This design was run with modified .lib files in place of the original ASAP7 PDK's. Gate delays, capacitances and power were changed (see the excerpt below), so these are not the results of the original ASAP7. The PDK's .lef, .gds and wire RC files are unchanged.

**src/rtl/k7_config_seq_pkg.sv**
```systemverilog
// Shared definitions for the K7 configuration sequencer: state encodings,
// error codes (as seen in the MCU register map) and a busy-state helper.
package k7_config_seq_pkg;

    typedef enum logic [2:0] {
        ST_IDLE      = 3'd0,
        ST_PROG      = 3'd1,
        ST_WAIT_INIT = 3'd2,
        ST_WAIT_DONE = 3'd3,
        ST_RST_HOLD  = 3'd4,
        ST_RUN       = 3'd5,
        ST_ERR       = 3'd6,
        ST_FAIL      = 3'd7
    } cfg_state_e;

    localparam logic [1:0] ERR_NONE     = 2'd0;
    localparam logic [1:0] ERR_INIT_TO  = 2'd1;
    localparam logic [1:0] ERR_INIT_LOW = 2'd2;
    localparam logic [1:0] ERR_DONE_TO  = 2'd3;

    function automatic logic is_busy(input cfg_state_e st);
        logic b;
        case (st)
            ST_PROG, ST_WAIT_INIT, ST_WAIT_DONE, ST_RST_HOLD: b = 1'b1;
            default:                                          b = 1'b0;
        endcase
        return b;
    endfunction

endpackage

```
**src/rtl/k7_config_seq_sync_2ff.sv**
```systemverilog
// Two-flop synchroniser for one asynchronous input bit; RST_VAL sets the
// value presented while the domain is held in reset.
module k7_config_seq_sync_2ff #(
    parameter logic RST_VAL = 1'b0
) (
    input  logic clk,
    input  logic rst,
    input  logic d,
    output logic q
);

    (* ASYNC_REG = "TRUE" *) logic meta_q;
    (* ASYNC_REG = "TRUE" *) logic sync_q;

    always_ff @(posedge clk or posedge rst) begin
        if (rst) begin
            meta_q <= RST_VAL;
            sync_q <= RST_VAL;
        end else begin
            meta_q <= d;
            sync_q <= meta_q;
        end
    end

    assign q = sync_q;

endmodule

```
**src/rtl/k7_config_seq.sv**
```systemverilog
// K7 configuration sequencer: timed PROG_B pulse, INIT_B/DONE supervision with
// timeouts and bounded retry, and RST_B hold-off until configuration is complete.
module k7_config_seq
    import k7_config_seq_pkg::*;
#(
    parameter int unsigned PROG_PULSE_CYC   = 40,
    parameter int unsigned INIT_TIMEOUT_CYC = 40_000,
    parameter int unsigned DONE_TIMEOUT_CYC = 40_000_000,
    parameter int unsigned RST_HOLD_CYC     = 400,
    parameter int unsigned MAX_RETRY        = 3
) (
    input  logic       clk,
    input  logic       rst,
    input  logic       mcu_prog_b,
    input  logic       mcu_rst_b,
    input  logic       init_b_k7,
    input  logic       done_k7,
    output logic       prog_b_k7,
    output logic       rst_b_k7,
    output logic       fpga_done,
    output logic       fpga_init_b,
    output logic       busy,
    output logic [1:0] err_code,
    output logic [2:0] retry_cnt
);

    // Counter reload values: a state lasting N cycles loads N-1 on entry.
    localparam logic [31:0] PROG_LOAD = 32'(PROG_PULSE_CYC - 1);
    localparam logic [31:0] INIT_LOAD = 32'(INIT_TIMEOUT_CYC - 1);
    localparam logic [31:0] DONE_LOAD = 32'(DONE_TIMEOUT_CYC - 1);
    localparam logic [31:0] HOLD_LOAD = 32'(RST_HOLD_CYC - 1);
    localparam logic [2:0]  RETRY_MAX = 3'(MAX_RETRY);

    logic prog_s, rst_b_s, init_s, done_s;

    k7_config_seq_sync_2ff #(.RST_VAL(1'b1)) u_sync_prog (.clk(clk), .rst(rst), .d(mcu_prog_b), .q(prog_s));
    k7_config_seq_sync_2ff #(.RST_VAL(1'b0)) u_sync_rstb (.clk(clk), .rst(rst), .d(mcu_rst_b),  .q(rst_b_s));
    k7_config_seq_sync_2ff #(.RST_VAL(1'b0)) u_sync_init (.clk(clk), .rst(rst), .d(init_b_k7),  .q(init_s));
    k7_config_seq_sync_2ff #(.RST_VAL(1'b0)) u_sync_done (.clk(clk), .rst(rst), .d(done_k7),    .q(done_s));

    cfg_state_e  state_q, state_d;
    logic [31:0] cnt_q, cnt_d;
    logic [1:0]  err_q, err_d;
    logic [2:0]  retry_q, retry_d;
    logic        prog_prev_q, prog_prev_d;
    logic        req_q, req_d;
    logic        prog_b_q, prog_b_d;
    logic        rst_b_q, rst_b_d;
    logic        done_q, done_d;
    logic        init_b_q, init_b_d;
    logic        busy_q, busy_d;

    // Next-state, shared down counter, error/retry bookkeeping and output decode.
    always_comb begin
        prog_prev_d = prog_s;
        req_d       = prog_prev_q & ~prog_s;
        state_d     = state_q;
        cnt_d       = cnt_q;
        err_d       = err_q;
        retry_d     = retry_q;

        case (state_q)
            ST_IDLE: begin
                if (req_q) begin
                    state_d = ST_PROG;
                    cnt_d   = PROG_LOAD;
                    err_d   = ERR_NONE;
                    retry_d = 3'd0;
                end else if (done_s) begin
                    state_d = ST_RST_HOLD;
                    cnt_d   = HOLD_LOAD;
                end else begin
                    state_d = ST_IDLE;
                end
            end
            ST_PROG: begin
                if (cnt_q == 32'd0) begin
                    state_d = ST_WAIT_INIT;
                    cnt_d   = INIT_LOAD;
                end else begin
                    cnt_d = cnt_q - 32'd1;
                end
            end
            ST_WAIT_INIT: begin
                if (init_s) begin
                    state_d = ST_WAIT_DONE;
                    cnt_d   = DONE_LOAD;
                end else if (cnt_q == 32'd0) begin
                    state_d = ST_ERR;
                    err_d   = ERR_INIT_TO;
                end else begin
                    cnt_d = cnt_q - 32'd1;
                end
            end
            ST_WAIT_DONE: begin
                // DONE takes priority over a simultaneous INIT_B drop.
                if (done_s) begin
                    state_d = ST_RST_HOLD;
                    cnt_d   = HOLD_LOAD;
                end else if (!init_s) begin
                    state_d = ST_ERR;
                    err_d   = ERR_INIT_LOW;
                end else if (cnt_q == 32'd0) begin
                    state_d = ST_ERR;
                    err_d   = ERR_DONE_TO;
                end else begin
                    cnt_d = cnt_q - 32'd1;
                end
            end
            ST_RST_HOLD: begin
                if (cnt_q == 32'd0) begin
                    state_d = ST_RUN;
                end else begin
                    cnt_d = cnt_q - 32'd1;
                end
            end
            ST_RUN: begin
                if (req_q) begin
                    state_d = ST_PROG;
                    cnt_d   = PROG_LOAD;
                    err_d   = ERR_NONE;
                    retry_d = 3'd0;
                end else if (!done_s) begin
                    state_d = ST_IDLE;
                end else begin
                    state_d = ST_RUN;
                end
            end
            ST_ERR: begin
                if (retry_q < RETRY_MAX) begin
                    state_d = ST_PROG;
                    cnt_d   = PROG_LOAD;
                    retry_d = retry_q + 3'd1;
                end else begin
                    state_d = ST_FAIL;
                end
            end
            ST_FAIL: begin
                if (req_q) begin
                    state_d = ST_PROG;
                    cnt_d   = PROG_LOAD;
                    err_d   = ERR_NONE;
                    retry_d = 3'd0;
                end else begin
                    state_d = ST_FAIL;
                end
            end
            default: begin
                state_d = ST_IDLE;
                cnt_d   = 32'd0;
            end
        endcase

        prog_b_d = (state_d != ST_PROG);
        rst_b_d  = (state_d == ST_RUN) ? rst_b_s : 1'b0;
        done_d   = (state_d == ST_RUN);
        init_b_d = (state_d == ST_FAIL) ? 1'b0 : init_s;
        busy_d   = is_busy(state_d);
    end

    // State and registered outputs; reset releases PROG_B and holds RST_B low.
    always_ff @(posedge clk or posedge rst) begin
        if (rst) begin
            state_q     <= ST_IDLE;
            cnt_q       <= 32'd0;
            err_q       <= ERR_NONE;
            retry_q     <= 3'd0;
            prog_prev_q <= 1'b1;
            req_q       <= 1'b0;
            prog_b_q    <= 1'b1;
            rst_b_q     <= 1'b0;
            done_q      <= 1'b0;
            init_b_q    <= 1'b0;
            busy_q      <= 1'b0;
        end else begin
            state_q     <= state_d;
            cnt_q       <= cnt_d;
            err_q       <= err_d;
            retry_q     <= retry_d;
            prog_prev_q <= prog_prev_d;
            req_q       <= req_d;
            prog_b_q    <= prog_b_d;
            rst_b_q     <= rst_b_d;
            done_q      <= done_d;
            init_b_q    <= init_b_d;
            busy_q      <= busy_d;
        end
    end

    assign prog_b_k7   = prog_b_q;
    assign rst_b_k7    = rst_b_q;
    assign fpga_done   = done_q;
    assign fpga_init_b = init_b_q;
    assign busy        = busy_q;
    assign err_code    = err_q;
    assign retry_cnt   = retry_q;

endmodule
```
**config.mk**
```make
export PLATFORM = asap7
export DESIGN_NAME = k7_config_seq
export DESIGN_NICKNAME = d
export VERILOG_FILES = /design/src/rtl/k7_config_seq_pkg.sv /design/src/rtl/k7_config_seq_sync_2ff.sv /design/src/rtl/k7_config_seq.sv
export SDC_FILE = /design/constraint.sdc
export NUM_CORES = 1
export LEC_CHECK = 0
export ABC_AREA = 1
export BUFFER_PORTS_ARGS = -buffer_cell BUFx2_ASAP7_75t_R
export CORE_ASPECT_RATIO = 1.5
export CORE_MARGIN = 1
export CORE_UTILIZATION = 62
export CORNER = TC
export DETAILED_ROUTE_END_ITERATION = 7
export PLACE_DENSITY = 0.85
export SLEW_MARGIN = 15
export SYNTH_ARGS = -nofsm -noshare
export SYNTH_HDL_FRONTEND = slang
export SYNTH_HIERARCHICAL = 1
export SYNTH_MINIMUM_KEEP_SIZE = 0
export SYNTH_SLANG_ARGS = --single-unit
export TC_NLDM_LIB_FILES = /design/modified/asap7sc7p5t_AO_RVT_TT_nldm_211120.lib /design/modified/asap7sc7p5t_INVBUF_RVT_TT_nldm_220122.lib /design/modified/asap7sc7p5t_OA_RVT_TT_nldm_211120.lib /design/modified/asap7sc7p5t_SIMPLE_RVT_TT_nldm_211120.lib /design/modified/asap7sc7p5t_SEQ_RVT_TT_nldm_220123.lib
```
**constraint.sdc**
```tcl
# times in ps, capacitances in fF
create_clock -name clk -period 730 [get_ports clk]
set_clock_uncertainty 20 [all_clocks]
set_input_delay 36.5 -clock clk [delete_from_list [all_inputs] [get_ports clk]]
set_output_delay 36.5 -clock clk [all_outputs]
set_load 2 [all_outputs]
```
**asap7_excerpts/config.mk**
```make
# From asap7/config.mk (excerpt)
# A value set with ?= is a default, which the design's own settings replace.
export DONT_USE_CELLS          = *x1p*_ASAP7* *xp*_ASAP7*
export DONT_USE_CELLS          += SDF* ICG*
export IO_PLACER_H             ?= M4
export IO_PLACER_V             ?= M5
export PLACE_DENSITY ?= 0.60
export MIN_ROUTING_LAYER       ?= M2
export MIN_CLK_ROUTING_LAYER   ?= M4
export MAX_ROUTING_LAYER       ?= M7
```
**asap7_excerpts/tech.lef**
```lef
# From asap7/lef/asap7_tech_1x_201209.lef (excerpt)
LAYER M1
  TYPE ROUTING ;
  DIRECTION VERTICAL ;
  PITCH 0.036 ;
  WIDTH 0.018 ;
END M1
LAYER M2
  TYPE ROUTING ;
  DIRECTION HORIZONTAL ;
  WIDTH 0.018 ;
  PITCH 0.045 0.036 ;
END M2
LAYER M3
  TYPE ROUTING ;
  DIRECTION VERTICAL ;
  PITCH 0.036 ;
  WIDTH 0.018 ;
END M3
LAYER M4
  TYPE ROUTING ;
  DIRECTION HORIZONTAL ;
  PITCH 0.048 ;
  WIDTH 0.024 ;
END M4
LAYER M5
  TYPE ROUTING ;
  DIRECTION VERTICAL ;
  PITCH 0.048 ;
  WIDTH 0.024 ;
END M5
LAYER M6
  TYPE ROUTING ;
  DIRECTION HORIZONTAL ;
  PITCH 0.064 ;
  WIDTH 0.032 ;
END M6
LAYER M7
  TYPE ROUTING ;
  DIRECTION VERTICAL ;
  PITCH 0.064 ;
  WIDTH 0.032 ;
  TYPE ROUTING ;
  DIRECTION VERTICAL ;
END M7
# From asap7/lef/asap7sc7p5t_28_R_1x_220121a.lef (excerpt)
SITE asap7sc7p5t
  CLASS CORE ;
  SIZE 0.054 BY 0.270 ;
END asap7sc7p5t
```
**asap7_excerpts/setRC.tcl**
```tcl
# From asap7/setRC.tcl (excerpt)
# kohm/um and fF/um, for estimates until the routed wires are extracted.
set_layer_rc -layer M2 -resistance 4.62311E-02 -capacitance 1.84542E-01
set_layer_rc -layer M3 -resistance 3.63251E-02 -capacitance 1.53955E-01
set_layer_rc -layer M4 -resistance 2.03083E-02 -capacitance 1.89434E-01
set_layer_rc -layer M5 -resistance 1.93005E-02 -capacitance 1.71593E-01
set_layer_rc -layer M6 -resistance 1.18619E-02 -capacitance 1.76146E-01
set_layer_rc -layer M7 -resistance 1.25311E-02 -capacitance 1.47030E-01
set_wire_rc -signal -resistance 3.23151E-02 -capacitance 1.73323E-01
set_wire_rc -clock -resistance 5.13971E-02 -capacitance 1.44549E-01
```
**asap7_excerpts/modified/cells.lib**
```liberty
/* modified .lib: these are not the original PDK's values */
/* Excerpt of the modified library that the flow read. It holds, for a selection of cell families,
   the type with the most instances after synthesis of run 1. Some cells of the worst setup path
   after synthesis of run 1 are included. Some of that path's arcs have their delay table, with only
   the index points near the path's slews and loads. Where several tables fit an arc's edges, the
   slowest sets its delay; tables that set no delay on this path are left out. The other tables are
   samples, cut to their first index points. All files have the units and conditions of the first.
   Everything else is left out. */
/* /design/modified/asap7sc7p5t_AO_RVT_TT_nldm_211120.lib (modified) */
library (asap7sc7p5t_AO_RVT_TT_nldm_211120) {
  delay_model : table_lookup;
  capacitive_load_unit (1,ff);
  leakage_power_unit : "1pW";
  time_unit : "1ps";
  voltage_unit : "1V";
  nom_voltage : 0.7;
  lu_table_template (delay_template_7x7_x1) {
    variable_1 : input_net_transition;
    variable_2 : total_output_net_capacitance;
  }
  cell (AO21x1_ASAP7_75t_R) {
    area : 0.08748;
    pin (Y) {
      direction : output;
      function : "(A1 * A2) + (B)";
      max_capacitance : 46.08;
      timing () {
        related_pin : "A1";
        timing_sense : positive_unate;
        timing_type : combinational;
        cell_rise (delay_template_7x7_x1) {
          index_1 ("40, 80, 160");
          index_2 ("1.44, 2.88, 5.76");
          values ( \
            "28.1632, 34.6411, 46.9541", \
            "33.0001, 39.5787, 51.9311", \
            "39.7457, 46.4139, 58.7813" \
          );
        }
      }
    }
    pin (A1) {
      direction : input;
      capacitance : 0.505983;
    }
    pin (A2) {
      direction : input;
      capacitance : 0.518718;
    }
    pin (B) {
      direction : input;
      capacitance : 0.519371;
    }
  }
  cell (AOI21x1_ASAP7_75t_R) {
    area : 0.11664;
    leakage_power () {
      value : 128.229;
    }
    pin (Y) {
      direction : output;
      function : "(!A1 * !B) + (!A2 * !B)";
      max_capacitance : 23.04;
    }
    pin (A1) {
      direction : input;
      capacitance : 1.01239;
    }
    pin (A2) {
      direction : input;
      capacitance : 0.876593;
    }
    pin (B) {
      direction : input;
      capacitance : 1.03228;
    }
  }
}
/* /design/modified/asap7sc7p5t_INVBUF_RVT_TT_nldm_220122.lib (modified) */
library (asap7sc7p5t_INVBUF_RVT_TT_nldm_211120) {
  lu_table_template (delay_template_7x7_x1) {
    variable_1 : input_net_transition;
    variable_2 : total_output_net_capacitance;
  }
  power_lut_template (power_template_7x7_x1) {
    variable_1 : input_transition_time;
    variable_2 : total_output_net_capacitance;
  }
  cell (BUFx6f_ASAP7_75t_R) {
    area : 0.1458;
    leakage_power () {
      value : 564.795;
    }
    pin (Y) {
      direction : output;
      function : "A";
      max_capacitance : 184.32;
      timing () {
        related_pin : "A";
        timing_sense : positive_unate;
        timing_type : combinational;
        cell_rise (delay_template_7x7_x1) {
          index_1 ("5, 10");
          index_2 ("2.88, 5.76");
          values ( \
            "17.0391, 19.8481", \
            "19.0471, 21.8502" \
          );
        }
      }
    }
    pin (A) {
      direction : input;
      capacitance : 0.902153;
    }
  }
  cell (INVx1_ASAP7_75t_R) {
    area : 0.04374;
    leakage_power () {
      value : 69.576;
    }
    pin (Y) {
      direction : output;
      function : "!A";
      max_capacitance : 46.08;
      timing () {
        related_pin : "A";
        timing_sense : negative_unate;
        timing_type : combinational;
        cell_rise (delay_template_7x7_x1) {
          index_1 ("5, 10, 20");
          index_2 ("0.72, 1.44, 2.88");
          values ( \
            "7.39065, 10.5301, 16.6658", \
            "9.30832, 12.429, 18.5248", \
            "12.4047, 16.3374, 22.6461" \
          );
        }
      }
      internal_power () {
        related_pin : "A";
        rise_power (power_template_7x7_x1) {
          index_1 ("5, 10, 20");
          index_2 ("0.72, 1.44, 2.88");
          values ( \
            "0.137381, 0.140975, 0.143404", \
            "0.131348, 0.134739, 0.135777", \
            "0.129232, 0.131376, 0.135637" \
          );
        }
      }
    }
    pin (A) {
      direction : input;
      capacitance : 0.464946;
    }
  }
}
/* /design/modified/asap7sc7p5t_OA_RVT_TT_nldm_211120.lib (modified) */
library (asap7sc7p5t_OA_RVT_TT_nldm_211120) {
  lu_table_template (delay_template_7x7_x1) {
    variable_1 : input_net_transition;
    variable_2 : total_output_net_capacitance;
  }
  cell (OAI21x1_ASAP7_75t_R) {
    area : 0.11664;
    leakage_power () {
      value : 163.899;
    }
    pin (Y) {
      direction : output;
      function : "(!A1 * !A2) + (!B)";
      max_capacitance : 46.08;
      timing () {
        related_pin : "B";
        timing_sense : negative_unate;
        timing_type : combinational;
        when : "(!A1 * A2)";
        cell_fall (delay_template_7x7_x1) {
          index_1 ("20, 40, 80");
          index_2 ("0.72, 1.44");
          values ( \
            "14.9016, 18.0076", \
            "19.1742, 23.3322", \
            "24.7841, 30.4082" \
          );
        }
      }
    }
    pin (A1) {
      direction : input;
      capacitance : 1.0679;
    }
    pin (A2) {
      direction : input;
      capacitance : 0.914397;
    }
    pin (B) {
      direction : input;
      capacitance : 1.20066;
    }
  }
}
/* /design/modified/asap7sc7p5t_SIMPLE_RVT_TT_nldm_211120.lib (modified) */
library (asap7sc7p5t_SIMPLE_RVT_TT_nldm_211120) {
  lu_table_template (delay_template_7x7_x1) {
    variable_1 : input_net_transition;
    variable_2 : total_output_net_capacitance;
  }
  power_lut_template (power_template_7x7_x1) {
    variable_1 : input_transition_time;
    variable_2 : total_output_net_capacitance;
  }
  cell (AND3x1_ASAP7_75t_R) {
    area : 0.08748;
    leakage_power () {
      value : 125.95;
    }
    pin (Y) {
      direction : output;
      function : "(A * B * C)";
      max_capacitance : 46.08;
      timing () {
        related_pin : "A";
        timing_sense : positive_unate;
        timing_type : combinational;
        cell_rise (delay_template_7x7_x1) {
          index_1 ("5, 10, 20");
          index_2 ("0.72, 1.44");
          values ( \
            "33.5119, 39.299", \
            "35.4945, 41.3539", \
            "39.8796, 45.5706" \
          );
        }
      }
    }
    pin (A) {
      direction : input;
      capacitance : 0.53078;
    }
    pin (B) {
      direction : input;
      capacitance : 0.497714;
    }
    pin (C) {
      direction : input;
      capacitance : 0.497061;
    }
  }
  cell (NAND2x1_ASAP7_75t_R) {
    area : 0.08748;
    leakage_power () {
      value : 114.044;
    }
    pin (Y) {
      direction : output;
      function : "(!A) + (!B)";
      max_capacitance : 46.08;
      timing () {
        related_pin : "A";
        timing_sense : negative_unate;
        timing_type : combinational;
        cell_rise (delay_template_7x7_x1) {
          index_1 ("20, 40, 80");
          index_2 ("1.44, 2.88");
          values ( \
            "24.5684, 32.2104", \
            "33.1696, 42.1102", \
            "45.6502, 57.5773" \
          );
        }
      }
    }
    pin (A) {
      direction : input;
      capacitance : 0.851557;
    }
    pin (B) {
      direction : input;
      capacitance : 0.851685;
    }
  }
  cell (NOR2x1_ASAP7_75t_R) {
    area : 0.08748;
    leakage_power () {
      value : 117.35;
    }
    pin (Y) {
      direction : output;
      function : "(!A * !B)";
      max_capacitance : 46.08;
      internal_power () {
        related_pin : "B";
        rise_power (power_template_7x7_x1) {
          index_1 ("5, 10, 20");
          index_2 ("0.72, 1.44");
          values ( \
            "0.275978, 0.281387", \
            "0.267228, 0.275551", \
            "0.261221, 0.265655" \
          );
        }
      }
    }
    pin (A) {
      direction : input;
      capacitance : 1.0314;
    }
    pin (B) {
      direction : input;
      capacitance : 1.0477;
    }
  }
  cell (NOR2x2_ASAP7_75t_R) {
    area : 0.1458;
    pin (Y) {
      direction : output;
      function : "(!A * !B)";
      max_capacitance : 92.16;
      timing () {
        related_pin : "B";
        timing_sense : negative_unate;
        timing_type : combinational;
        cell_fall (delay_template_7x7_x1) {
          index_1 ("20, 40, 80");
          index_2 ("2.88, 5.76, 11.52");
          values ( \
            "17.7845, 23.8198, 35.0313", \
            "23.4924, 31.3479, 43.5629", \
            "31.1117, 41.9877, 58.1759" \
          );
        }
      }
    }
    pin (A) {
      direction : input;
      capacitance : 1.98871;
    }
    pin (B) {
      direction : input;
      capacitance : 2.11235;
    }
  }
  cell (OR3x1_ASAP7_75t_R) {
    area : 0.08748;
    leakage_power () {
      value : 108.665;
    }
    pin (Y) {
      direction : output;
      function : "(A) + (B) + (C)";
      max_capacitance : 46.08;
      timing () {
        related_pin : "A";
        timing_sense : positive_unate;
        timing_type : combinational;
        cell_rise (delay_template_7x7_x1) {
          index_1 ("5, 10");
          index_2 ("0.72, 1.44");
          values ( \
            "18.3605, 22.5837", \
            "20.673, 24.8882" \
          );
        }
      }
    }
    pin (A) {
      direction : input;
      capacitance : 0.591509;
    }
    pin (B) {
      direction : input;
      capacitance : 0.553062;
    }
    pin (C) {
      direction : input;
      capacitance : 0.553348;
    }
  }
  cell (TIEHIx1_ASAP7_75t_R) {
    area : 0.04374;
    leakage_power () {
      value : 0.63132;
    }
    pin (H) {
      direction : output;
      function : "1";
    }
  }
  cell (XOR2x2_ASAP7_75t_R) {
    area : 0.16038;
    leakage_power () {
      value : 270.403;
    }
    pin (Y) {
      direction : output;
      function : "(A * !B) + (!A * B)";
      max_capacitance : 92.16;
      timing () {
        related_pin : "A";
        timing_sense : positive_unate;
        timing_type : combinational;
        when : "!B";
        cell_rise (delay_template_7x7_x1) {
          index_1 ("5, 10, 20");
          index_2 ("1.44, 2.88");
          values ( \
            "32.0283, 37.4601", \
            "33.7055, 39.1337", \
            "36.8155, 42.2183" \
          );
        }
      }
    }
    pin (A) {
      direction : input;
      capacitance : 0.755086;
    }
    pin (B) {
      direction : input;
      capacitance : 0.797065;
    }
  }
}
/* /design/modified/asap7sc7p5t_SEQ_RVT_TT_nldm_220123.lib (modified) */
library (asap7sc7p5t_SEQ_RVT_TT_nldm_220123) {
  lu_table_template (delay_template_7x7) {
    variable_1 : input_net_transition;
    variable_2 : total_output_net_capacitance;
  }
  power_lut_template (passive_power_template_7x1) {
    variable_1 : input_transition_time;
  }
  cell (DFFASRHQNx1_ASAP7_75t_R) {
    area : 0.37908;
    leakage_power () {
      value : 418.405;
    }
    pin (QN) {
      direction : output;
      function : "IQN";
      max_capacitance : 46.08;
      timing () {
        related_pin : "CLK";
        timing_sense : non_unate;
        timing_type : rising_edge;
        cell_fall (delay_template_7x7) {
          index_1 ("5, 10, 20");
          index_2 ("2.88, 5.76");
          values ( \
            "131.744, 158.065", \
            "135.133, 161.454", \
            "141.72, 168.046" \
          );
        }
      }
    }
    pin (CLK) {
      direction : input;
      capacitance : 0.374948;
      internal_power () {
        when : "(!D * !RESETN * !SETN * !QN)";
        rise_power (passive_power_template_7x1) {
          index_1 ("5, 10, 20");
          values ( \
            "0.37916, 0.375033, 0.368104" \
          );
        }
      }
    }
    pin (D) {
      direction : input;
      capacitance : 0.45496;
    }
    pin (RESETN) {
      direction : input;
      capacitance : 0.59923;
    }
    pin (SETN) {
      direction : input;
      capacitance : 0.874355;
    }
    ff (IQN,IQNN) {
      clear : "!SETN";
      clocked_on : "CLK";
      next_state : "!D";
      preset : "!RESETN";
    }
  }
}
```
# results with the modified .lib
## After elaboration in Yosys (flattened, before gate mapping)

Cells that the tools add are included.
W data, S select, Z words.

| storage, ports and cells | value |
|---|---|
| register bits | 55 |
| bits in latches | 0 |
| bits in writable memories | 0 |
| memory bits (read-only) | 0 |
| output and inout bits | 10 |
| word-level logic and storage cells | 93 |
| memories | 0 |

| operators by class | value |
|---|---|
| add/sub/neg operators | 2 |
| $mul | 0 |
| div/mod/pow operators | 0 |
| order comparisons | 1 |
| equality and inequality tests | 23 |
| shift operators | 0 |
| multiplexer cells | 36 |
| bitwise logic cells | 2 |
| reductions and logical operators | 10 |

Operators by type and width:

| cell | number |
|---|---|
| $mux W32 | 9 |
| $pmux W32 S7 | 1 |
| $mux W3 | 14 |
| $logic_not A32 Y1 | 1 |
| $sub A32 B1 Y32 const B | 1 |
| $pmux W3 S8 | 1 |
| $eq A3 B3 Y1 const B | 7 |
| $eq A3 B2 Y1 const B | 4 |
| $mux W2 | 6 |
| $ne A2 B2 Y1 const B | 4 |
| $eq A3 B1 Y1 const B | 2 |
| $ne A3 B1 Y1 const B | 2 |
| $pmux W2 S3 | 1 |
| $pmux W3 S2 | 1 |
| $reduce_and A6 Y1 | 1 |
| $ne A2 B1 Y1 const B | 2 |
| $reduce_and A4 Y1 | 1 |
| $reduce_or A4 Y1 | 1 |
| $add A3 B1 Y3 const B | 1 |
| $logic_not A3 Y1 | 1 |
| $lt A3 B2 Y1 const B | 1 |
| $mux W1 | 3 |
| $ne A3 B2 Y1 const B | 1 |
| $ne A3 B3 Y1 const B | 1 |
| 7 further kinds | 7 |

## Logic depth before layout (Yosys ltp)

Gate-level depths: netlist of run 1.

| depth | value |
|---|---|
| depth in word-level cells | 8 |
| mapped depth | 14 |
| mapped depth without buffers | 13 |

## Modules after synthesis

Netlist of run 1, hierarchy kept.

By module, submodules not included:

| module | times used | cells each | area each (um2) | seq. area each (um2) |
|---|---|---|---|---|
| k7_config_seq | 1 | 421 | 52.065 | 17.817 |
| k7_config_seq_sync_2ff | 4 | 6 | 1.021 | 0.758 |

## Least setup slack after synthesis of run 1

OpenSTA, ideal clock, no wires.

| path | value |
|---|---|
| path kind | reg2reg |
| start point | register cnt_q[2] |
| end point | register cnt_q[18] |
| arrival time | 453.8 ps |
| required time | 655.5 ps |
| slack | 201.7 ps |
| cell stages (with the launch flop) | 11 |
| path buffers | 0 |
| clock period less this slack | 528.3 ps |
| path through | DFFASRHQNx1 NAND2x1 NOR2x2 NAND2x2 NOR2x1 NAND2x2 NOR2x2 NAND2x1 AO21x1 OAI21x1 AOI21x1 |

| between the ends | value |
|---|---|
| cells in the longest elaborated chain, start to end | 5 |

Ends and longest elaborated chain:

| item | RTL line | text |
|---|---|---|
| start: declaration | k7_config_seq.sv:42 | `logic [31:0] cnt_q, cnt_d;` |
| start signal: assignment | k7_config_seq.sv:177 | `cnt_q <= cnt_d;` |
| $sub A32 B1 Y32 / $logic_not A32 Y1 (equally long branches) | n/a |  |
| $mux W32 | k7_config_seq.sv:88, k7_config_seq.sv:103, k7_config_seq.sv:111 |  |
| $mux W32 | k7_config_seq.sv:100 | `end else if (!init_s) begin` |
| $mux W32 | k7_config_seq.sv:97 | `if (done_s) begin` |
| $pmux W32 S7 (*) | k7_config_seq.sv:62 | `case (state_q)` |

Mark *: on every way between the ends. The rest lies on a longest branch, timed or not. The select of a mux whose other input is x is not followed.
A chain may end at the register's enable or synchronous reset.

## Worst setup path after layout of run 1

| path | value |
|---|---|
| start point | register state_q[0] |
| end point | register cnt_q[16] |

| between the ends | value |
|---|---|
| cells in the longest elaborated chain, start to end | 4 |

Ends and longest elaborated chain:

| item | RTL line | text |
|---|---|---|
| start: declaration | k7_config_seq.sv:41 | `cfg_state_e state_q, state_d;` |
| start signal: assignment | k7_config_seq.sv:176 | `state_q <= state_d;` |
| $eq A3 B3 Y1 | k7_config_seq.sv:62 |  |
| $reduce_or A2 Y1 (no source line) | n/a |  |
| $ne A2 B1 Y1 (no source line) | n/a |  |
| $reduce_and A4 Y1 (no source line) | n/a |  |

Parallel ways exist; a longest one is shown, timed or not.

## Cells and area after synthesis of run 1, for the excerpt's cell types

Cells by type:

| library cell | number | area of all instances (um2) |
|---|---|---|
| INVx1 | 86 | 3.762 |
| NOR2x1 | 61 | 5.336 |
| DFFASRHQNx1 | 55 | 20.849 |
| NAND2x1 | 39 | 3.412 |
| AOI21x1 | 30 | 3.499 |
| AO21x1 | 27 | 2.362 |
| OAI21x1 | 16 | 1.866 |
| AND3x1 | 8 | 0.700 |
| OR3x1 | 6 | 0.525 |
| TIEHIx1 | 5 | 0.219 |
| BUFx6f | 4 | 0.583 |
| NOR2x2 | 4 | 0.583 |
| XOR2x2 | 3 | 0.481 |
| other types (21) | 101 | 11.970 |
| all cells | 445 | 56.148 |

## Cell delays on the worst setup path before layout of run 1

OpenSTA, ideal clock, no wires.

| launch | value |
|---|---|
| path kind | reg2reg |
| clock arrival at the launching flip-flop | 0.0 ps |

Arc by arc:

| library cell | pins | edges | slew at the input (ps) | fanout | load (fF) | arc delay (ps) |
|---|---|---|---|---|---|---|
| DFFASRHQNx1 | CLK to QN | rise to fall | 0.0 | 4 | 3.23 | 131.5 |
| NAND2x1 | A to Y | fall to rise | 79.1 | 1 | 2.11 | 50.9 |
| NOR2x2 | B to Y | rise to fall | 54.6 | 5 | 4.59 | 31.6 |
| NAND2x2 | A to Y | fall to rise | 34.0 | 6 | 6.74 | 41.7 |
| NOR2x1 | A to Y | rise to fall | 52.7 | 3 | 2.79 | 36.6 |
| NAND2x2 | B to Y | fall to rise | 39.3 | 4 | 4.59 | 35.2 |
| NOR2x2 | B to Y | rise to fall | 40.2 | 7 | 5.79 | 31.4 |
| NAND2x1 | B to Y | fall to rise | 38.1 | 3 | 1.47 | 28.9 |
| AO21x1 | A1 to Y | rise to rise | 40.8 | 2 | 2.40 | 32.6 |
| OAI21x1 | B to Y | rise to fall | 27.1 | 1 | 1.03 | 17.9 |
| AOI21x1 | B to Y | fall to rise | 25.9 | 1 | 0.45 | 15.6 |

| end of the path | value |
|---|---|
| arrival time | 453.8 ps |
| required time | 655.5 ps |
| slack | 201.7 ps |

# results with the modified .lib
==> results.cfg, run 1 <==
[outcome]
status = finished, final reports clean

[placement]
port_buffers = 15
place_hpwl_microns = 817.7
dp_slack_ps = 108.6
gp_congestion = 0.5895

[synthesis]
syn_avg_cell_area_sq_um = 0.1262
yosysWarningCount = 36
netlist_area_sq_um = 56.15
yosysUniqueCellTypes = 34
async_flop_share = 1.000
yosysSeqAreaShare = 0.3713
synth_top_area_cell = DFFASRHQNx1
synth_top_area_share = 0.3713
ys.flop_type = DFFASRHQNx1
ys_seq_elements = 55
synthCells = 445
synthTopCellsByArea = DFFASRHQNx1 (37%), NOR2x1 (9.5%), INVx1 (6.7%)

[sta]
worstMarginPinSlew_ps = 139.7
period_needed_ps = 630.4
drv_slew = 0
max_freq_mhz = 1586
setup_violations = 0
hold_viol_final = 0
fin_ws_ps = 99.57
tns_ps = 0
finalCritPeriodShare = 0.8636
rsz0062_at_grt = no
slew_headroom = 0.5635

[cts]
clock-sinks = 55
path_clk_slew_ps = 31
clk_latency_ps = 68
cts_root_buf = BUFx4
cts-htree-levels = 2
cts_setup_buffers = 0
cts_inserted_buffers = 5
cts_max_path_buffers = 2
cts_tree = done

[cells_and_area]
antenna_cells = 0
drive_gt1_frac = 0.2128
area_growth_pct = 12.85
nets = 536

[setup_path]
r2r_end = cnt_q[16]
crit_path_end_kind = flip-flop
crit_fanout = 14
crit_type = flip-flop to flip-flop
required_ps = 750
rrSetupSlack_ps = 100
r2r_cells = 12
rr_startpoint = state_q[0]
cp.arrival_ps = 651
crit_path_start_kind = flip-flop

[floorplanning]
core_sq_um = 87.57
die_w_microns = 9.770
initial_utilization = 0.6412
num_io_pins = 16
rows = 42
die_height_microns = 13.66
dieArea_sq_um = 133.4

[detailed_routing]
num_vias = 3817
avgRoutedWirePerCell_microns = 1.650
antenna_left = 0
dr.pass1.iters = 3
drtIter0Drc = 65
finalWirelength_mm = 1.015
drc = 0
viasPerCell = 6.207

[global_routing]
overflow = 0
grt_pass1_vias = 3670
grt_max_degree = 48
track_usage = 0.09882
grt_pass1_wl_mm = 1.677

[flow_run]
max_cap_viol_count = 0

[pwr]
power.density_mw_per_mm2 = 6719
ir_drop_uv = 2721
p_leak_uw = 0.05913

[min_path]
hp-class = input port to asynchronous set/reset pin
## layout make-up
type,count,area (sq um)
timing repair buffer,40,3.033
clock inverter,2,0.1458
tie,55,2.406
fill,466,24.20
clock buffer,6,0.6269
multi-input combinational,269,28.75
inverter,104,5.103
tap,84,2.449
sequential,55,20.85
## through the flow
stage          area [sq um]  power, uW  hold slack [ps]    util  std cells
6_report              63.36      425.8            5.713  0.7236        615
5_1_grt               63.36      442.2            1.329  0.7236        615
4_1_cts               63.36      426.3            2.781  0.7236        615
3_5_place_dp          61.06      381.0            10.52  0.6973        586
3_3_place_gp          61.06      378.6            10.21  0.6973        586
2_1_floorplan         58.33      354.9           -29.24       -        495
## cell usage after synthesis (2+ instances only)
cell and instances:
XNOR2x2 2, NAND2x2 11, NAND3x1 7, NAND2x1 39, OAI21x1 16, INVx1 86
NOR2x1 61, XOR2x2 3, AO32x1 3, DFFASRHQNx1 55, TIEHIx1 5, BUFx2 4
AOI21x1 30, NOR2x2 4, OA21x2 16, BUFx6f 4, AOI211x1 3, BUFx3 4
AND2x2 7, INVx2 4, AND3x1 8, AO22x1 3, AOI22x1 7, AO21x1 27
OA211x2 2, INVx3 12, OR3x1 6, NOR3x1 5, OAI22x1 6
## logic make-up after synthesis
kind of cell,synth area share
flip-flops,0.3713
other,0.003895
XOR/XNOR,0.01428
AND/OR/NAND/NOR,0.2706
AO/OA/AOI/OAI,0.2272
buffers and inverters,0.1127
## cells in the final DEF, fill, tap and decap left out, drive strengths merged, types with 8 or more instances in the layout
master / n
NOR2: 65
OAI21: 16
OA21: 16
AND3: 8
INV: 106
DFFASRHQN: 55
BUF: 46
TIEHI: 55
NAND2: 50
AOI21: 30
AO21: 27
## worst max-delay path, cell delays in order, from the launching register on
cell and delay, ps:
DFFASRHQNx1 170, NAND2x1 73, NOR2x1 38, NAND2x1 31, INVx1 17, AOI22x1 34
NAND2x2 17, INVx1 65, NAND2x1 36, NOR2x1 44, NAND2x1 19, OA21x2 26
INVx1 9
## repair_timing
item / 4_1_cts / 5_1_grt
resized for setup: 0 / 0
endpoints found under the hold margin: 57 / 0
hold buffers: 21 / 0
## metal layers
layer / global-route usage / share of wire / wire length, microns
M2: 0.1714 / 0.29 / 299
M3: 0.2511 / 0.60 / 612
M4: 0.01654 / 0.064 / 65
M5: 0.03474 / 0.036 / 37
M6: 0 / 0 / 0
M7: 0 / 0 / 0
## report_power, final
| part | switching (uW) | leakage [uW] | internal, uW | total (uW) |
|---|---|---|---|---|
| sequential | 15.5 | 0.0125 | 123 | 139 |
| combinational | 143 | 0.0454 | 98.9 | 242 |
| clock | 23.8 | 0.00122 | 21.6 | 45.3 |
## how the worst max path moves through the flow
| stage | startpoint | end | slack [ps] | cells past startpoint |
|---|---|---|---|---|
| after floorplan | cnt_q[2] | cnt_q[18] | 202 | 10 |
| after global placement | state_q[0] | cnt_q[15] | 126 | 11 |
| after detailed placement | state_q[0] | cnt_q[15] | 109 | 11 |
| after CTS | state_q[0] | cnt_q[16] | 105 | 12 |
| after global routing | state_q[0] | cnt_q[16] | 76 | 12 |
| final | state_q[0] | cnt_q[16] | 100 | 12 |
## sequential cells by signal, summed over array words and instances, names as in the netlist, 2 cells and up
name	cells
cnt_q	32
retry_cnt	3
err_code	2
state_q	3
Note: power is estimated with default switching activity, not from simulation.
==> inputs of run 2 (changes only) <==
--- a/config.mk
+++ b/config.mk
@@ -9,10 +9,10 @@
 export BUFFER_PORTS_ARGS = -buffer_cell BUFx2_ASAP7_75t_R
 export CORE_ASPECT_RATIO = 1.5
 export CORE_MARGIN = 1
-export CORE_UTILIZATION = 62
+export CORE_UTILIZATION = 56
 export CORNER = TC
 export DETAILED_ROUTE_END_ITERATION = 7
-export PLACE_DENSITY = 0.85
+export PLACE_DENSITY = 0.81
 export SLEW_MARGIN = 15
 export SYNTH_ARGS = -nofsm -noshare
 export SYNTH_HDL_FRONTEND = slang
==> constraint.sdc (replaced) <==
# times in ps, capacitances in fF
create_clock -name clk -period 500 [get_ports clk]
set_clock_uncertainty 20 [all_clocks]
set_input_delay 25 -clock clk [delete_from_list [all_inputs] [get_ports clk]]
set_output_delay 25 -clock clk [all_outputs]
set_load 2 [all_outputs]
# results with the modified .lib
==> run 2 against run 1 <==
  * Sequential power is 38% higher
  * Clock-buffer cell count stayed put
  * Non-clock buffer count is 73 higher
  * Total power is 73% higher
  * First-iteration DRC count is 23% lower
  * Sequential cell count stayed put
  * Largest power group unchanged
==> results.cfg, run 2 (synthesized netlist as in run 1, its figures left out) <==
[outcome]
status = finished, final reports clean

[sta]
slew_headroom = 0.5595
max_freq_mhz = 2017
fin_ws_ps = 4.128
drv_slew = 0
finalCritPeriodShare = 0.9917
setup_violations = 0
hold_viol_final = 0
period_needed_ps = 495.9
worstMarginPinSlew_ps = 141.0
rsz0062_at_grt = yes
whs_ps = 12.79

[pwr]
power_frac_comb = 0.618
p_switching_uw = 292.3
p_leak_uw = 0.07881
p_sw_frac = 0.3960
seqPwrFrac = 0.260
ir_drop_uv = 3638
clockPowerShare = 0.122
p_int_uw = 445.7
power.density_mw_per_mm2 = 10370

[global_routing]
grt_pass1_vias = 3973
grt_pass1_wl_mm = 1.858
grt_max_degree = 32
overflow = 0
track_usage = 0.1014

[floorplanning]
rows = 45
die_w_microns = 10.18
num_io_pins = 16
die_height_microns = 14.26
initial_utilization = 0.5705
core_sq_um = 98.42
dieArea_sq_um = 145.1

[detailed_routing]
finalWirelength_mm = 1.172
num_vias = 4218
viasPerCell = 6.078
antenna_left = 0
drtIter0Drc = 50
drc = 0
avgRoutedWirePerCell_microns = 1.689
dr.pass1.iters = 3

[setup_path]
crit_path_end_kind = flip-flop
crit_path_start_kind = flip-flop
rr_startpoint = cnt_q[9]
r2r_end = busy
cp.arrival_ps = 510
rrSetupSlack_ps = 4
crit_fanout = 6
crit_type = flip-flop to flip-flop
r2r_cells = 11
required_ps = 514

[cts]
cts-htree-levels = 2
clk_latency_ps = 68
clock-sinks = 55
path_clk_slew_ps = 33
cts_root_buf = BUFx4
cts_inserted_buffers = 5
cts_max_path_buffers = 2
cts_tree = done

[min_path]
hp-class = input port to asynchronous set/reset pin

[cells_and_area]
final_cell_mix = INVx1 (83), BUFx3 (67), NOR2x1 (55), DFFASRHQNx1 (55), TIEHIx1 (55)
drive_gt1_frac = 0.3344
postLayoutCellArea_sq_um = 71.19
largest_reg_flops = 32
final_common_cell = INVx1
antenna_cells = 0
largest_register = cnt_q
nets = 609
fill_cells = 442
area_growth_pct = 26.80

[placement]
place_hpwl_microns = 889.1
dp_slack_ps = -4.486
dpl_cell_area_sq_um = 65.70
port_buffers = 15
gp_congestion = 0.5721

[flow_run]
max_cap_viol_count = 0
-- run 2: cell count changes in the layout (fill, tap and decap cells not counted), sizes merged --
cell  delta
BUF     +73
-- run 2: how the worst max path moves through the flow --
| stage | slack (ps) | from | to | cells after the start |
|---|---|---|---|---|
| after floorplan | -19 | cnt_q[1] | err_code[1] | 10 |
| after global placement | -3 | cnt_q[6] | cnt_q[16] | 10 |
| after detailed placement | -4 | cnt_q[16] | busy | 11 |
| after CTS | 0.7 | cnt_q[7] | cnt_q[31] | 10 |
| after global routing | -10 | cnt_q[1] | busy | 11 |
| final | 4 | cnt_q[9] | busy | 11 |
-- run 2: critical path, cell delays in order, from the launching register on --
cell and delay [ps]:
DFFASRHQNx1 135, NAND2x1 47, NOR2x1 33, NAND2x2 43, NOR2x2 26, NAND2x2 36
BUFx6f 31, AO21x1 26, NAND2x2 21, AOI21x1 16, INVx1 11, NAND2x1 14
-- run 2: final cells by class --
class	instances	area, sq um	share of cell area
sequential	55	20.85	0.2929
clock inverter	2	0.1458	0.002048
inverter	104	5.147	0.07229
tap	90	2.624	0.03686
timing repair buffer	113	9.579	0.1345
tie	55	2.406	0.03379
clock buffer	6	0.9477	0.01331
multi-input combinational	269	29.50	0.4143
-- run 2: metrics by stage --
step / utilization / cells / power, uW / setup TNS, ps
after global placement: 0.6676 / 640 / 606.9 / -3.250
final: 0.7234 / 694 / 738.0 / 0
after CTS: 0.7036 / 679 / 712.1 / 0
after global routing: 0.7234 / 694 / 760.8 / -52.96
after detailed placement: 0.6676 / 640 / 612.2 / -6.832
after floorplan: - / 495 / 529.1 / -90.26
-- run 2: power groups by stage --
| stage | clock network (uW) | logic [uW] | registers, uW |
|---|---|---|---|
| after global placement | 0 | 409 | 198 |
| after floorplan | 0 | 329 | 200 |
| final | 89.9 | 456 | 192 |
| after global routing | 93.8 | 474 | 193 |
| after detailed placement | 0 | 414 | 198 |
| after CTS | 90.2 | 430 | 192 |
-- run 2: timing repair --
item                       CTS  global route
hold endpoints to repair    28             0
gates cloned                 0             0
setup endpoints to repair    3            17
resized for setup            2            11
hold buffers                26             0
pin swaps                    0            15
setup buffers                5            15
-- run 2: per-layer routing --
metal	wire length, microns	track usage	vias up
M6	0	0	0
M3	726	0.2604	231
M5	33	0.02213	0
M4	76	0.01465	30
M7	0	0	-
M2	335	0.1806	2315
M1	-	-	1642
==> inputs of run 3 (changes only) <==
--- a/config.mk
+++ b/config.mk
@@ -7,12 +7,12 @@
 export LEC_CHECK = 0
 export ABC_AREA = 1
 export BUFFER_PORTS_ARGS = -buffer_cell BUFx2_ASAP7_75t_R
-export CORE_ASPECT_RATIO = 1.5
+export CORE_ASPECT_RATIO = 0.9
 export CORE_MARGIN = 1
 export CORE_UTILIZATION = 56
 export CORNER = TC
 export DETAILED_ROUTE_END_ITERATION = 7
-export PLACE_DENSITY = 0.81
+export PLACE_DENSITY = 0.86
 export SLEW_MARGIN = 15
 export SYNTH_ARGS = -nofsm -noshare
 export SYNTH_HDL_FRONTEND = slang
# results with the modified .lib
==> run 3 against run 2 <==
  * The run now ends with negative setup slack unresolved
  * Cell area increased by 4.5%
  * Sequential share of layout area down 1.3 points
  * Maximum frequency is 3.1% lower
  * Total power increased by 8.9%
  * Worst hold slack worse by 12 ps
  * Clock-buffer cell count is the same
  * Sequential power is essentially flat
  * Register-to-register slack got worse by 16 ps
  * Sequential cell count unchanged
  * Critical endpoint unchanged
==> results.cfg, run 3 (synthesized netlist as in run 1, its figures left out) <==
[outcome]
status = complete, but fails checks
violations = negative setup slack

[placement]
dp_slack_ps = -11.93
place_hpwl_microns = 882.7
gp_congestion = 0.6172
port_buffers = 15

[detailed_routing]
route.m3.wl_microns = 809
top_layer = M5
drtIter0Drc = 161
viasPerCell = 6.795
antenna_left = 0
finalWirelength_mm = 1.491
avgRoutedWirePerCell_microns = 2.121
dr.pass1.iters = 4
routedLengthm2_microns = 451
num_vias = 4777
drc = 0
wl_m4_microns = 182

[setup_path]
crit_path_end_kind = flip-flop
crit_type = flip-flop to flip-flop
crit_fanout = 4
required_ps = 517
crit_path_start_kind = flip-flop
cp.arrival_ps = 529

[global_routing]
overflow = 0
grt_pass1_wl_mm = 2.047
grt_pass1_vias = 4115
track_usage = 0.1078
grt_max_degree = 29

[sta]
period_needed_ps = 511.8
fin_ws_ps = -11.77
finalCritPeriodShare = 1.024
setup_violations = 9
slew_headroom = 0.4510
tns_ps = -38.60
hold_viol_final = 0
max_freq_mhz = 1954
worstMarginPinSlew_ps = 175.7
rsz0062_at_grt = yes
drv_slew = 0

[floorplanning]
die_w_microns = 12.55
rows = 34
initial_utilization = 0.5838
core_sq_um = 96.17
num_io_pins = 16
dieArea_sq_um = 144.4
die_height_microns = 11.50

[flow_run]
max_cap_viol_count = 0

[cells_and_area]
drive_gt1_frac = 0.3890
area_growth_pct = 32.56
nets = 640
final_cell_mix = BUFx3 (94), INVx1 (80), DFFASRHQNx1 (55), TIEHIx1 (55), NOR2x1 (50)
final_common_cell = BUFx3
largest_reg_flops = 32
antenna_cells = 0
largest_register = cnt_q
fill_cells = 355

[cts]
cts-htree-levels = 2
clock-sinks = 55
path_clk_slew_ps = 60
cts_root_buf = BUFx2
cts_max_path_buffers = 2
clk_latency_ps = 70
cts_tree = done
cts_inserted_buffers = 5

[min_path]
hp-class = input port to flip-flop

[pwr]
p_leak_uw = 0.08780
ir_drop_uv = 4911
power.density_mw_per_mm2 = 10800
## run 3: path summary, 6_finish.rpt
path	start	end	slack, ps	cells after the start
max	cnt_q[8]	busy	-12	11
min	mcu_prog_b	u_sync_prog/meta_q	1	6
max reg2reg	cnt_q[8]	busy	-12	11
min reg2reg	u_sync_rstb/meta_q	u_sync_rstb/q	71	1
max in group asynchronous	rst	cnt_q[27]	260	9
min in group asynchronous	rst	u_sync_rstb/meta_q	15	8
## run 3: critical path, cell delays in order (launching register included)
cell and delay [ps]:
DFFASRHQNx1 150, NAND2x1 54, NOR2x2 28, NAND2x2 38, NOR3x2 44, NAND2x2 39, OAI21x1 22, INVx1 16
AOI21x1 20, AOI21x1 16, INVx1 12, NAND2x1 19
## run 3: final cells by class
cell class	instances	area, sq um	area share
Inverter	104	5.220	0.07013
Multi-Input combinational cell	269	30.21	0.4059
Timing Repair Buffer	144	12.50	0.1679
Tap cell	68	1.983	0.02664
Tie cell	55	2.406	0.03232
Sequential cell	55	20.85	0.2801
Clock buffer	6	0.8019	0.01077
Clock inverter	2	0.4666	0.006268
## run 3: repair_timing
| item | 4_1_cts | 5_1_grt |
|---|---|---|
| resized for setup | 12 | 19 |
| pin swaps | 11 | 35 |
| setup buffers | 16 | 36 |
| endpoints found under the setup margin | 18 | 36 |
| gates cloned | 0 | 0 |
| hold buffers | 28 | 0 |
| endpoints found under the hold margin | 31 | 0 |
## run 3: per-layer routing
metal | global-route usage | up-vias
M5 | 0.01855 | 0
M3 | 0.2349 | 442
M4 | 0.03024 | 58
M7 | 0 | -
M6 | 0 | 0
M1 | - | 1703
M2 | 0.2389 | 2574
## run 3: through the flow
step / area, sq um / hold WS, ps / util / power, uW / instances
floorplan: 58.80 / -40.74 / - / 529.1 / 495
global placement: 64.79 / -3.627 / 0.6737 / 605.1 / 615
detailed placement: 64.79 / -2.648 / 0.6737 / 611.6 / 615
CTS: 70.09 / 1.699 / 0.7288 / 726.3 / 667
global route: 74.43 / 0.3687 / 0.7740 / 822.0 / 703
finish: 74.43 / 1.255 / 0.7740 / 804.1 / 703
## run 3: where the power goes
group	switching, uW	internal (uW)
Sequential	11.8	179
Combinational	273	255
Clock	40.3	45.0
Total	325	479
